### src/rtl/rotation_sin_cos_gen.sv
// Sprite rotation angle register with quarter-wave sin/cos lookup.
// The sin/cos pair and angle commit together once both lookups finish.
module rotation_sin_cos_gen #(
  parameter int ANGLE_STEPS = 64,
  parameter int FRAME_DIV   = 2,
  parameter int ONE         = 65536
) (
  input  logic                           clk,
  input  logic                           resetN,
  input  logic                           startOfFrame,
  input  logic                           rotate_left,
  input  logic                           rotate_right,
  input  logic                           load_angle,
  input  logic [$clog2(ANGLE_STEPS)-1:0] angle_in,
  output logic [$clog2(ANGLE_STEPS)-1:0] angle,
  output logic signed [17:0]             sin_val,
  output logic signed [17:0]             cos_val,
  output logic                           updated,
  output logic                           busy
);
  localparam int AW = $clog2(ANGLE_STEPS);
  localparam int QW = AW - 1;
  localparam int Q = ANGLE_STEPS / 4;
  localparam int STRIDE = 64 / ANGLE_STEPS;
  localparam int CW = (FRAME_DIV > 1) ? $clog2(FRAME_DIV) : 1;
  localparam logic [CW-1:0] CNT_MAX = CW'(FRAME_DIV - 1);
  localparam logic [AW-1:0] QTR = AW'(Q);

  typedef enum logic [2:0] {
    IDLE, SIN_RD, SIN_CAP, COS_RD, COS_CAP, COMMIT
  } state_t;

  state_t state, state_n;

  logic [AW-1:0]     work;
  logic [CW-1:0]     frame_cnt;
  logic [QW-1:0]     addr_q;
  logic              neg_q;
  logic signed [17:0] sin_tmp, cos_tmp;
  logic [4:0]        fine_idx;
  logic signed [17:0] rom_mag, rom_signed;
  logic [AW-1:0]     cos_idx, step_angle;
  logic              one_key;

  // 64-step quarter-wave base table; coarser tables subsample it
  function automatic logic [16:0] q64(input logic [4:0] i);
    case (i)
      5'd0:    return 17'd0;
      5'd1:    return 17'd6424;
      5'd2:    return 17'd12785;
      5'd3:    return 17'd19024;
      5'd4:    return 17'd25080;
      5'd5:    return 17'd30893;
      5'd6:    return 17'd36410;
      5'd7:    return 17'd41576;
      5'd8:    return 17'd46341;
      5'd9:    return 17'd50660;
      5'd10:   return 17'd54491;
      5'd11:   return 17'd57798;
      5'd12:   return 17'd60547;
      5'd13:   return 17'd62714;
      5'd14:   return 17'd64277;
      5'd15:   return 17'd65220;
      5'd16:   return 17'd65536;
      default: return 17'd0;
    endcase
  endfunction

  function automatic logic signed [17:0] scale(input logic [16:0] v);
    longint p;
    p = (longint'(v) * ONE + 32768) / 65536;
    return 18'(p);
  endfunction

  function automatic logic [QW-1:0] lut_addr(input logic [AW-1:0] a);
    logic [QW-1:0] r;
    r = {1'b0, a[AW-3:0]};
    return a[AW-2] ? QW'(Q) - r : r;
  endfunction

  assign fine_idx   = 5'(int'(addr_q) * STRIDE);
  assign rom_mag    = scale(q64(fine_idx));
  assign rom_signed = neg_q ? -rom_mag : rom_mag;
  assign cos_idx    = work + QTR;
  assign step_angle = rotate_right ? work + AW'(1) : work - AW'(1);
  assign one_key    = rotate_left ^ rotate_right;
  assign busy       = (state != IDLE);

  always_ff @(posedge clk or negedge resetN) begin
    if (!resetN) state <= IDLE;
    else         state <= state_n;
  end

  always_comb begin
    state_n = state;
    unique case (state)
      IDLE:    if (load_angle || startOfFrame) state_n = SIN_RD;
      SIN_RD:  state_n = SIN_CAP;
      SIN_CAP: state_n = COS_RD;
      COS_RD:  state_n = COS_CAP;
      COS_CAP: state_n = COMMIT;
      COMMIT:  state_n = IDLE;
      default: state_n = IDLE;
    endcase
  end

  always_ff @(posedge clk or negedge resetN) begin
    if (!resetN) begin
      work      <= '0;
      frame_cnt <= CNT_MAX;
      addr_q    <= '0;
      neg_q     <= 1'b0;
      sin_tmp   <= '0;
      cos_tmp   <= '0;
      angle     <= '0;
      sin_val   <= '0;
      cos_val   <= 18'(ONE);
      updated   <= 1'b0;
    end else begin
      updated <= (state == COMMIT);
      case (state)
        IDLE: begin
          if (load_angle) begin
            work      <= angle_in;
            frame_cnt <= CNT_MAX;
          end else if (startOfFrame) begin
            if (!one_key) begin
              frame_cnt <= CNT_MAX;
            end else if (frame_cnt == CNT_MAX) begin
              work      <= step_angle;
              frame_cnt <= '0;
            end else begin
              frame_cnt <= frame_cnt + CW'(1);
            end
          end
        end
        SIN_RD: begin
          addr_q <= lut_addr(work);
          neg_q  <= work[AW-1];
        end
        SIN_CAP: sin_tmp <= rom_signed;
        COS_RD: begin
          addr_q <= lut_addr(cos_idx);
          neg_q  <= cos_idx[AW-1];
        end
        COS_CAP: cos_tmp <= rom_signed;
        COMMIT: begin
          angle   <= work;
          sin_val <= sin_tmp;
          cos_val <= cos_tmp;
        end
        default: ;
      endcase
    end
  end
endmodule

### config.mk
export PLATFORM = ihp-sg13g2
export DESIGN_NAME = rotation_sin_cos_gen
export DESIGN_NICKNAME = d
export VERILOG_FILES = /design/src/rtl/rotation_sin_cos_gen.sv
export SDC_FILE = /design/constraint.sdc
export NUM_CORES = 1
export LEC_CHECK = 0
export BUFFER_PORTS_ARGS = -buffer_cell sg13g2_buf_2
export CAP_MARGIN = 5
export CORE_UTILIZATION = 32
export DETAILED_ROUTE_END_ITERATION = 8
export GPL_TIMING_DRIVEN = 0
export MAX_ROUTING_LAYER = Metal4
export SETUP_SLACK_MARGIN = 0.3
export SYNTH_ARGS = -nofsm -noshare
export SYNTH_HDL_FRONTEND = slang
export SYNTH_SLANG_ARGS = --single-unit
### constraint.sdc
create_clock -name clk -period 1.35 [get_ports clk]
set_input_delay 0.2025 -clock clk [delete_from_list [all_inputs] [get_ports clk]]
set_output_delay 0.2025 -clock clk [all_outputs]
set_load 0.01 [all_outputs]
==> flow_summary.yaml, run 1 <==
yosys:
  syn_area_per_cell_sq_um: 18.57
  ys.warnings.count: 1
  synth_ff_type: "dfrbpq_1"
  synth.distinct_cells: 34
  ys_seq_elements: 95
  mappedNetlistArea_sq_um: 8896
  syn_inst: 479
  syn_nets: 491
  yosysSeqAreaShare_pct: 52.32
die:
  fp.coreArea_sq_um: 26990
  num_rows: 43
  io-pin-count: 56
  initial_core_util_pct: 32.95
  nWellTaps: 0
  dieArea_sq_um: 40700
  die_h_um: 201.7
  chipWidth_um: 201.7
critical_path:
  cp_num_buf_inv: 4
  setup.worst_path.end_class: "flop"
  cp.required_ns: 1.54
  cp_max_fo: 7
  critPathArrivalTime_ns: 1.47
  path_cells: "buf_8, buf_16, or2_1, buf_8, o21ai_1, a221oi_1, a221oi_1, buf_1, mux2_1"
  startpoint_type: "flop"
  path_delay_family: "compound AO/OA/AOI/OAI gates"
  critPathKind: "flop to flop"
  cp_slowest_stage_delay_ns: 0.24
  cp_slowest_cell: "a221oi_1"
global_routing:
  antenna_found_initial: 0
  grt_pass1_vias: 4385
  grt_pass1_wl_um: 30820
  grtUsageTotal_pct: 9.092
  grt_max_degree: 17
  grt_overflow_total: 0
final_layout:
  nNetsFinal: 676
  drive_gt1_share_pct: 28.81
  finalInstanceArea_sq_um: 12050
  n_antenna_cell: 0
  area_growth_pct: 35.43
route:
  vias_per_cell: 6.590
  wl_um: 20170
  ant_nets: 0
  drt_pass1_iterations: 5
  route.detailed.drc: 0
  vias: 4369
  first_iter_violations: 254
  routedWlPerCell_um: 30.42
placed_design:
  post_dp_cell_area_sq_um: 9758
  dpl.hpwl_um: 14140
  port_buffers: 55
  place.gp.congestion: 0.6209
  pre_cts_slack_ns: -0.3579
timing:
  tightest_slew_ns: 0.2909
  finalHoldViolCount: 0
  rsz0062_at_grt: "true"
  skew_ns: 0.02352
  slew_headroom_pct: 88.40
  fin_crit_ns: 1.278
  fin_ws_ns: 0.07177
  fin_hold_ws_ns: 0.1146
  drv_slew: 0
  setup_violations: 0
  drv_fanout: 1
  fmax_mhz: 782.3
  fin_crit_sh_pct: 94.68
outcome:
  violations: "fanout limit"
  outcome: "finished, violations left"
clock_network:
  cts.sinks: 95
  clock_latency_ns: 0.31
  cts-root-buf: "buf_8"
  clk_pin_slew_ns: 0.03
  cts_buffers: 17
  cts_tree: "built"
  clockBufferDepth: 2
  h-tree-depth: 4
flow_run:
  drv_cap: 0
power_and_ir_drop:
  p_per_area_nw_per_um2: 1267
  ir_worst_vdd_uv: 24280
  total_leakage_power_uw: 1.050
worst_hold_path:
  hold_path.class: "input port to flop"
[stage by stage]
stage / power [uW] / std cells / TNS, ns / util, %
after floorplan: 9161 / 479 / 0 / -
after global placement: 10440 / 534 / -21.19 / 34.80
after detailed placement: 10770 / 584 / -11.60 / 36.15
after CTS: 14700 / 637 / 0 / 43.11
after global routing: 16010 / 663 / 0 / 44.63
final: 15270 / 663 / 0 / 44.63
[what timing repair did]
action                     4_1_cts  5_1_grt
hold buffers                     0        0
hold endpoints to repair         0        0
setup buffers                   35       26
pin swaps                       35       28
resized for setup              122       31
setup endpoints to repair       88       69
[power breakdown]
part | switching, uW | total (uW) | internal [uW]
logic | 3040 | 6670 | 3630
clock network | 815 | 2590 | 1780
registers | 428 | 6010 | 5580
total | 4280 | 15300 | 11000
[kinds of logic (layout without fill, tap and decap cells)]
| logic type | after synthesis | in the layout | synth area share (%) |
|---|---|---|---|
| AO/OA/AOI/OAI | 100 | 100 | 11.32 |
| buffers and inverters | 57 | 241 | 6.405 |
| XOR/XNOR | 8 | 8 | 1.305 |
| AND/OR/NAND/NOR | 154 | 154 | 15.18 |
| multiplexers | 65 | 65 | 13.48 |
| flip-flops | 95 | 95 | 52.32 |
[tightest hold or removal path, delay by kind of cell]
| kind | cells | cell delay (ns) |
|---|---|---|
| simple gates | 2 | 0.10 |
| buf+inv | 1 | 0.06 |
[sequential cells by signal (all words and copies together), names as in the netlist]
name / flops
updated: 1
sin_val: 18
frame_cnt: 1
cos_val: 18
work: 6
cos_tmp: 18
sin_tmp: 18
addr_q: 5
neg_q: 1
angle: 6
state: 3
[Yosys cell counts, types with 3 or more instances]
master | number | area [sq um]
dfrbpq_1 | 95 | 4654
nor4_1 | 4 | 43.55
and3_1 | 3 | 38.10
inv_1 | 12 | 65.32
mux2_1 | 64 | 1161
nand3_1 | 12 | 108.9
buf_1 | 13 | 94.35
nand4_1 | 3 | 32.66
buf_2 | 17 | 154.2
buf_8 | 5 | 117.9
nand2_1 | 49 | 355.6
nor3_1 | 7 | 63.50
a21oi_1 | 22 | 199.6
and2_1 | 6 | 54.43
nand3b_1 | 5 | 63.50
or2_1 | 6 | 54.43
nand2b_1 | 13 | 117.9
a21o_1 | 7 | 88.91
nor2b_1 | 13 | 117.9
nor2_1 | 25 | 181.4
buf_4 | 9 | 130.6
xnor2_1 | 6 | 87.09
o21ai_1 | 50 | 453.6
a22oi_1 | 11 | 119.3
a221oi_1 | 10 | 145.2
[metal layers]
metal	up-vias	GRT usage, %	routed length (um)
Metal5	-	-	0
Metal4	0	0.7141	1740
Metal3	280	10.14	8600
Metal2	1967	16.11	9830
Metal1	2122	-	-
[path summary, 6_finish.rpt]
| kind | startpoint | end | slack (ns) | cells after the start |
|---|---|---|---|---|
| max in group asynchronous | resetN | cos_tmp[0] | 0.38 | 5 |
| min | angle_in[3] | work[3] | 0.11 | 3 |
| min reg2reg | sin_tmp[4] | sin_tmp[4] | 0.28 | 2 |
| max | addr_q[3] | sin_tmp[11] | 0.07 | 9 |
| max reg2reg | addr_q[3] | sin_tmp[11] | 0.07 | 9 |
| min in group asynchronous | resetN | sin_val[3] | 0.28 | 2 |
[layout by cell type, fill, tap and decap left out, types with 2 or more instances in the layout]
| master | netlist | routed |
|---|---|---|
| a21o_1 | 7 | 7 |
| a21oi_1 | 22 | 16 |
| a21oi_2 | 0 | 6 |
| a221oi_1 | 10 | 10 |
| a22oi_1 | 11 | 11 |
| and2_1 | 6 | 5 |
| and3_1 | 3 | 3 |
| buf_1 | 13 | 80 |
| buf_16 | 0 | 29 |
| buf_2 | 17 | 76 |
| buf_4 | 9 | 13 |
| buf_8 | 5 | 29 |
| dfrbpq_1 | 95 | 91 |
| dfrbpq_2 | 0 | 4 |
| inv_1 | 12 | 11 |
| inv_2 | 1 | 2 |
| mux2_1 | 64 | 64 |
| nand2_1 | 49 | 45 |
| nand2_2 | 0 | 4 |
| nand2b_1 | 13 | 12 |
| nand2b_2 | 1 | 2 |
| nand3_1 | 12 | 12 |
| nand3b_1 | 5 | 5 |
| nand4_1 | 3 | 3 |
| nor2_1 | 25 | 20 |
| nor2_2 | 1 | 6 |
| nor2b_1 | 13 | 7 |
| nor2b_2 | 2 | 8 |
| nor3_1 | 7 | 2 |
| nor3_2 | 1 | 6 |
| nor4_2 | 1 | 4 |
| o21ai_1 | 50 | 50 |
| or2_1 | 6 | 6 |
| or4_1 | 2 | 2 |
| xnor2_1 | 6 | 6 |
| xor2_1 | 2 | 2 |
[layout make-up]
class,instances,area (sq um)
multi-input cells,327,3836
clock inverters,1,5.443
fillers,1527,14950
inverters,13,87.09
clock buffers,17,749.3
flip-flops and latches,95,4661
repair buffers,166,1958
plain buffers,44,751.2
Power figures use the tool's default switching activity.
==> run 2: changes to the inputs <==
CTS_CLUSTER_DIAMETER = 80   (was unset)
MAX_ROUTING_LAYER = unset   (was Metal4)
==> flow_summary.yaml, run 2 (synthesis results as in run 1) <==
critical_path:
  rr_worst_depth: 8
  reg2reg_from: "addr_q[2]"
  setup.worst_path.end_class: "flop"
  regToRegSetupSlack_ns: 0.05
  critPathArrivalTime_ns: 1.49
  cp_max_fo: 3
  cp.required_ns: 1.54
  startpoint_type: "flop"
  reg2reg_to: "sin_tmp[11]"
  critPathKind: "flop to flop"
route:
  vias: 4311
  route.detailed.drc: 0
  dr_wl_metal3_um: 8547
  metal4_length_um: 1550
  ant_nets: 0
  wl_um: 20330
  vias_per_cell: 6.562
  routedWlPerCell_um: 30.94
  drt_pass1_iterations: 7
  wl_metal2_um: 10190
  first_iter_violations: 321
power_and_ir_drop:
  p_per_area_nw_per_um2: 1271
  pwr-share-comb_pct: 44.1
  total_leakage_power_uw: 1.049
  switching_power_uw: 4310
  seq_power_share_pct: 39.1
  internal_power_uw: 11080
  ir_worst_vdd_uv: 17990
  sw_frac_of_total_pct: 27.99
  clockPowerShare_pct: 16.8
final_layout:
  seqCellArea_sq_um: 4663
  nNetsFinal: 670
  area_growth_pct: 36.18
  instances_no_fill: 657
  fillers: 1519
  multi_input_area_sq_um: 3850
  drive_gt1_share_pct: 30.29
  n_antenna_cell: 0
  final_cell_mix: "dfrbpq_1, buf_2, buf_1"
  finalInstanceArea_sq_um: 12110
  layout.cells.most_common: "dfrbpq_1"
  fin_util_pct: 44.88
timing:
  skew_ns: 0.01668
  slew_headroom_pct: 88.67
  fin_crit_ns: 1.301
  drv_slew: 0
  tightest_slew_ns: 0.2841
  fin_hold_ws_ns: 0.1155
  fin_crit_sh_pct: 96.37
  drv_fanout: 1
  tns_ns: 0
  fmax_mhz: 768.6
  rsz0062_at_grt: "true"
  finalHoldViolCount: 0
  setup_violations: 0
clock_network:
  cts_buffers: 17
  cts.sinks: 95
  h-tree-depth: 4
  clk_pin_slew_ns: 0.03
  cts_tree: "built"
  cts-root-buf: "buf_8"
  clockBufferDepth: 2
  hold_buffers: 0
  clock_latency_ns: 0.30
global_routing:
  grt_pass1_vias: 4367
  antenna_found_initial: 0
  grtUsageTotal_pct: 6.556
  grt_max_degree: 17
  grt_pass1_wl_um: 30720
  grt_overflow_total: 0
die:
  dieArea_sq_um: 40700
  io-pin-count: 56
  num_rows: 43
  chipWidth_um: 201.7
  fp.coreArea_sq_um: 26990
  nWellTaps: 0
  die_h_um: 201.7
  initial_core_util_pct: 32.95
placed_design:
  port_buffers: 55
  dp_cells: 584
  place.gp.congestion: 0.5012
  dpl.hpwl_um: 14140
  post_dp_cell_area_sq_um: 9758
worst_hold_path:
  whs_path_depth: 3
  min-delay-start: "angle_in[3]"
  min_to: "work[3]"
  hold_path.class: "input port to flop"
outcome:
  outcome: "finished, violations left"
  violations: "fanout limit"
flow_run:
  drv_cap: 0
run 2: cell count changes in the layout (fill, tap and decap cells not counted), sizes merged:
cell and delta:
buf -6
run 2: power by group through the flow:
stage / sequential, uW / combinational, uW / clock [uW]
3_5_place_dp: 6030 / 4740 / 0
3_3_place_gp: 6010 / 4430 / 0
6_report: 6010 / 6800 / 2590
4_1_cts: 6020 / 6050 / 2630
5_1_grt: 6120 / 7290 / 2730
2_1_floorplan: 6010 / 3150 / 0
run 2: final cells by class:
class | instances | share of cell area, %
Buffer | 44 | 6.455
Timing Repair Buffer | 160 | 16.32
Inverter | 13 | 0.7189
Clock inverter | 1 | 0.04493
Sequential cell | 95 | 38.49
Multi-Input combinational cell | 327 | 31.78
Clock buffer | 17 | 6.185
run 2: worst max-delay path: stages, from the launching register on:
cell and delay, ns:
dfrbpq_2 0.19, buf_8 0.08, buf_1 0.08, nand3b_1 0.21, a21oi_1 0.15, a221oi_1 0.08
a221oi_1 0.22, buf_1 0.11, mux2_1 0.09
run 2: layer usage:
layer	part of all wire, %	vias up	global-route usage, %
Metal3	42	229	10.19
Metal2	50	1971	16.05
Metal1	-	2106	-
Metal4	7.6	5	0.7141
Metal5	0.16	-	0
run 2: how the worst max path moves through the flow:
stage	start	cells past startpoint	endpoint	slack [ns]
CTS	addr_q[3]	10	sin_tmp[14]	0.16
detailed placement	addr_q[3]	11	sin_tmp[10]	-0.36
finish	addr_q[2]	8	sin_tmp[11]	0.05
floorplan	addr_q[3]	7	cos_tmp[11]	0.35
global route	addr_q[2]	8	sin_tmp[11]	0.03
global placement	resetN	1	sin_val[15]	-0.26
run 2: repair_timing:
item	in CTS	in global routing
endpoints found under the hold margin	0	0
setup endpoints to repair	88	72
setup buffers	35	20
pin swaps	35	33
resized for setup	122	46
run 2: metrics by stage:
step	setup WS (ns)	total power, uW
after floorplan	0.3474	9161
after global placement	-0.2593	10440
after detailed placement	-0.3579	10770
after CTS	0.1622	14700
after global routing	0.03254	16140
final	0.04896	15400
==> run 3: changes to the inputs <==
clock period = 1.2 ns   (was 1.35 ns; I/O delays follow)
==> flow_summary.yaml, run 3 (synthesis results as in run 1) <==
outcome:
  outcome: "finished, violations left"
  violations: "fanout limit, setup timing"
final_layout:
  instances_no_fill: 669
  fin_util_pct: 46.71
  area_growth_pct: 41.75
  final_cell_mix: "dfrbpq_1, buf_2, buf_1"
  n_antenna_cell: 0
  nNetsFinal: 668
  layout.cells.most_common: "dfrbpq_1"
  drive_gt1_share_pct: 31.69
power_and_ir_drop:
  p_per_area_nw_per_um2: 1424
  total_leakage_power_uw: 1.032
  ir_worst_vdd_uv: 22800
timing:
  tns_ns: -0.2142
  setup_violations: 6
  drv_fanout: 1
  fin_crit_ns: 1.267
  finalHoldViolCount: 0
  fin_hold_ws_ns: 0.09463
  fin_ws_ns: -0.06695
  drv_slew: 0
  slew_headroom_pct: 89.62
  fmax_mhz: 789.3
  skew_ns: 0.009557
  tightest_slew_ns: 0.2602
  fin_crit_sh_pct: 105.6
  rsz0062_at_grt: "true"
clock_network:
  cts-root-buf: "buf_8"
  hold_buffers: 0
  cts.sinks: 95
  cts_tree: "built"
  cts_buffers: 17
  clockBufferDepth: 2
  clock_latency_ns: 0.30
  clk_pin_slew_ns: 0.03
  h-tree-depth: 4
die:
  dieArea_sq_um: 40700
  initial_core_util_pct: 32.95
  fp.coreArea_sq_um: 26990
  die_h_um: 201.7
  chipWidth_um: 201.7
  io-pin-count: 56
  num_rows: 43
  nWellTaps: 0
critical_path:
  critPathArrivalTime_ns: 1.45
  cp.required_ns: 1.38
  critPathKind: "flop to flop"
  cp_max_fo: 7
  startpoint_type: "flop"
  setup.worst_path.end_class: "flop"
route:
  routedWlPerCell_um: 32.46
  drt_pass1_iterations: 5
  vias_per_cell: 6.623
  vias: 4431
  ant_nets: 0
  wl_um: 21720
  route.detailed.drc: 0
  first_iter_violations: 373
placed_design:
  dp_cells: 583
  port_buffers: 55
  place.gp.congestion: 0.5042
  dpl.hpwl_um: 14020
global_routing:
  antenna_found_initial: 0
  grt_pass1_wl_um: 31740
  grtUsageTotal_pct: 6.703
  grt_overflow_total: 0
  grt_pass1_vias: 4503
  grt_max_degree: 17
flow_run:
  drv_cap: 0
worst_hold_path:
  hold_path.class: "input port to flop"
run 3: changes by cell type in the layout (fill, tap and decap cells not counted), moves of 2 or more:
cell     delta
a21oi_1     -2
a21oi_2     +2
buf_16      +9
buf_8       +4
buf_4       -2
run 3: timing repair:
action | in CTS | in global routing
setup buffers | 38 | 16
pin swaps | 38 | 46
gates resized for setup | 135 | 57
setup endpoints to repair | 92 | 101
run 3: layer usage:
metal	up-vias	share of wire (%)	GRT usage (%)	wire length, um
Metal5	-	0.49	0	106
Metal1	2116	-	-	-
Metal3	278	40	10.01	8710
Metal2	2018	50	16.37	10880
Metal4	19	9.3	1.288	2016
run 3: area by class of cell:
cell class	instances	area, sq um
inverters	13	92.53
flip-flops and latches	95	4661
fillers	1477	14380
clock inverters	1	5.443
clock buffers	31	851.0
multi-input cells	327	3859
plain buffers	44	849.1
repair buffers	158	2292
run 3: worst max-delay path, cell delays in order, from the launching register on:
cell and delay [ns]:
dfrbpq_2 0.18, buf_8 0.08, buf_16 0.07, buf_16 0.07
buf_16 0.08, buf_16 0.07, buf_1 0.08, a221oi_1 0.20
a221oi_1 0.17, mux2_1 0.15
run 3: path summary, 6_finish.rpt:
| path | start | to | slack, ns | depth (start not counted) |
|---|---|---|---|---|
| max in group asynchronous | resetN | cos_tmp[13] | 0.37 | 4 |
| worst min-delay path | angle_in[4] | work[4] | 0.09 | 3 |
| worst min register to register | cos_val[16] | cos_val[16] | 0.29 | 2 |
| worst max register to register | addr_q[3] | sin_tmp[11] | -0.07 | 9 |
| min in group asynchronous | resetN | updated | 0.20 | 2 |
| worst max-delay path | addr_q[3] | sin_tmp[11] | -0.07 | 9 |
run 3: stage by stage:
step	power (uW)	setup slack, ns	instance area (sq um)
after floorplan	10470	0.2123	9021
after global placement	11910	-0.3898	9520
after detailed placement	12270	-0.5346	9876
after CTS	16880	0.02475	12040
after global routing	18750	-0.09507	12610
final	17960	-0.06695	12610
run 3: report_power, final:
part | total (uW) | switching, uW | internal (uW)
Sequential | 6770 | 495 | 6270
Clock | 3120 | 987 | 2130
Combinational | 8070 | 3600 | 4470
